$ cat config.mk
export PLATFORM = asap7
export DESIGN_NAME = binary_counter
export DESIGN_NICKNAME = d
export VERILOG_FILES = /design/src/rtl/binary_counter.sv
export SDC_FILE = /design/constraint.sdc
export NUM_CORES = 1
export LEC_CHECK = 0
export ABC_CLOCK_PERIOD_IN_PS = 290
export BUFFER_PORTS_ARGS = -buffer_cell BUFx4_ASAP7_75t_R
export CELL_PAD_IN_SITES_DETAIL_PLACEMENT = 0
export CELL_PAD_IN_SITES_GLOBAL_PLACEMENT = 1
export CORE_AREA = 3 3 7.1 7.3
export CORNER = BC
export DETAILED_ROUTE_END_ITERATION = 10
export DIE_AREA = 0 0 10.1 10.3
export PLACE_DENSITY = 0.4
export SLEW_MARGIN = 20
export SYNTH_ARGS = -nofsm -noshare
export SYNTH_HDL_FRONTEND = slang
export SYNTH_SLANG_ARGS = --single-unit
$ cat constraint.sdc
# times in ps, capacitances in fF
create_clock -name clk -period 290 [get_ports clk]
set_input_delay 29 -clock clk [delete_from_list [all_inputs] [get_ports clk]]
set_output_delay 29 -clock clk [all_outputs]
set_load 5 [all_outputs]
$ cat src/rtl/binary_counter.sv
// Free-running WIDTH-bit up counter.
// Asynchronous active-low reset; count is driven straight from the register.
module binary_counter #(
  parameter int WIDTH = 4
) (
  input  logic             clk,
  input  logic             rst,
  output logic [WIDTH-1:0] count
);

  logic [WIDTH-1:0] count_q;

  // Natural overflow of the adder gives the modular wrap.
  always_ff @(posedge clk or negedge rst) begin
    if (!rst) begin
      count_q <= '0;
    end else begin
      count_q <= count_q + WIDTH'(1);
    end
  end

  assign count = count_q;

endmodule

==> impl_metrics.py <==
metrics = {
    "pwr": {
        "leakagePower_nw": 1.851,
        "p_per_area_nw_per_um2": 8914,
        "ir_worst_vdd_mv": 0.8684,
    },
    "grt": {
        "use_m2_pct": 1.173,
        "grt_max_degree": 6,
        "top_usage_layer": "M4",
        "grt_pass1_wl_um": 80,
        "overflow": 0,
        "grt_use_total_pct": 0.7574,
        "grt_pass1_vias": 166,
        "m3_usage_pct": 0.8511,
        "grt_use_m4_pct": 1.375,
    },
    "die": {
        "ios": 6,
        "die_x_um": 10.10,
        "die_h_um": 10.30,
        "core_area_um2": 16.40,
        "rows": 15,
        "initial_utilization_pct": 14.40,
        "die_area_um2": 104.0,
    },
    "clocking": {
        "cts_resized": 0,
        "cts_made_buffers": 3,
        "path_clk_slew_ps": 7,
        "holdBufCountCts": 0,
        "clkLatencyLatePin_ps": 25,
        "cts_tree": "built",
        "clockBufferDepth": 2,
        "cts.htree.levels": 1,
        "clkSinkCount": 4,
        "clockRootBuffer": "BUFx2",
        "cts_setup_buffers": 0,
    },
    "sta": {
        "finalSetupViolations": 0,
        "worst_slew_pin_slew_ps": 38.76,
        "finClkSkew_ps": 0.7088,
        "timing.fmax_mhz": 7098,
        "slew_headroom_pct": 87.89,
        "rsz0062_at_grt": "no",
        "setup_tns_ps": 0,
        "min_period_ps": 140.9,
        "slew_violations": 0,
        "hold_viol_final": 0,
        "post-route-period-util_pct": 48.58,
    },
    "place": {
        "dpl_cell_area_um2": 3.878,
        "dp_hpwl_um": 43.90,
        "port_buffers": 5,
        "placedCellCount": 52,
        "gp_congestion": 0.4412,
    },
    "drt": {
        "vias_per_cell": 2.661,
        "wl_per_cell_um": 0.9107,
        "ant_nets": 0,
        "drc_errors": 0,
        "drt-total-wl_um": 51,
        "vias": 149,
        "drt_iter0_markers": 20,
        "firstDrtPassIters": 2,
    },
    "yosys": {
        "yosys_warnings": 1,
        "synth_compound_area_share_pct": 4.938,
        "synth.avg_cell_area_um2": 0.1687,
        "synth.largest_area_cell": "DFFASRHQNx1",
        "async_reset_ff_share_pct": 100.0,
        "synthCells": 14,
        "synth_top_area_share_pct": 64.20,
        "synth_comb_area_leader": "XOR/XNOR gates",
        "ys_ff_latch": 4,
        "synth_flop_cell": "DFFASRHQNx1",
        "synthTopCellsByArea": "DFFASRHQNx1, INVx1, XNOR2x1",
        "yosysUniqueCellTypes": 8,
        "netlist_area_um2": 2.362,
        "yosys.area_share.simple_pct": 7.407,
        "synth-xor-area-share_pct": 14.20,
        "seq_area_frac_synth_pct": 64.20,
        "synth-adder-area-share_pct": 0,
        "synth_commonest_cells": "DFFASRHQNx1, INVx1",
    },
    "job": {
        "cap_violations": 0,
    },
    "worst_setup_path": {
        "arrival_ps": 112,
        "cp.required_ps": 261,
        "endpoint_kind": "primary output",
        "crit_path_start_kind": "flip-flop",
        "cp_max_fo": 5,
        "critPathKind": "flip-flop to primary output",
    },
    "cells_and_area": {
        "drive_above_1_share_pct": 42.31,
        "diodes": 0,
        "layout.cells.non_filler": 56,
        "final_core_util_pct": 25.42,
        "final_nets": 30,
        "layout-area-overhead-vs-synth_pct": 76.54,
        "largest_register_ffs": 4,
        "final_area_um2": 4.170,
    },
    "worst_hold_path": {
        "hold_class": "primary input to asynchronous set/reset pin",
    },
    "status": {
        "status": "finished, final reports clean",
    },
}
[final cells by class]
class / instances / area, µm²
fillers: 95 / 12.23
inverters: 4 / 0.1750
well taps: 30 / 0.8748
repair buffers: 6 / 0.5832
clock buffers: 3 / 0.2187
flip-flops and latches: 4 / 1.516
tie cells: 4 / 0.1750
multi-input cells: 5 / 0.6269
[cells in the final DEF (no fill, tap or decap)]
| cell type | instances |
|---|---|
| XNOR2x1 | 1 |
| DFFASRHQNx1 | 4 |
| XOR2x2 | 1 |
| BUFx2 | 4 |
| OR3x1 | 1 |
| INVx1 | 4 |
| OAI21x1 | 1 |
| BUFx4 | 5 |
| AND2x2 | 1 |
| TIEHIx1 | 4 |
[metrics by stage]
stage | power, mW | worst slack (ps) | hold slack [ps]
floorplan | 0.01432 | 185.9 | 12.10
global placement | 0.01512 | 175.7 | 27.91
detailed placement | 0.01514 | 176.1 | 28.13
CTS | 0.03733 | 148.3 | 0.3979
global route | 0.03908 | 143.5 | 11.88
finish | 0.03717 | 149.1 | 12.34
[cell families after synthesis]
logic type                count (synthesis)
AOI/OAI and AO/OA                         1
xor gates and xnor gates                  2
buffers and inverters                     4
DFF                                       4
other                                     1
and+or+nand+nor                           2
[worst max-delay path: stages, from the launching register on]
cell         delay, ps
DFFASRHQNx1         53
INVx1               11
BUFx4               22
[routing by layer]
layer	share of wire [%]	wire length [µm]
M3	33	17
M5	2.0	1
M4	25	13
M7	0	0
M6	0	0
M2	37	19
[final timing paths]
| path | depth (start not counted) | from | slack [ps] | to |
|---|---|---|---|---|
| max in group asynchronous | 2 | rst | 267 | count[1] |
| min in group clk | 2 | count[3] | 42 | count[3] |
| min | 2 | rst | 12 | count[2] |
| min reg2reg | 2 | count[3] | 42 | count[3] |
| max | 2 | count[0] | 149 | count[0] |
| max reg2reg | 2 | count[0] | 182 | count[3] |
[power by group]
part           switching [mW]  internal [mW]  total [mW]
sequential                  0         0.0137      0.0137
clock                 0.00831         0.0136      0.0219
combinational        0.000955       0.000642     0.00160
total                 0.00926         0.0279      0.0372
Power figures use the tool's default switching activity.
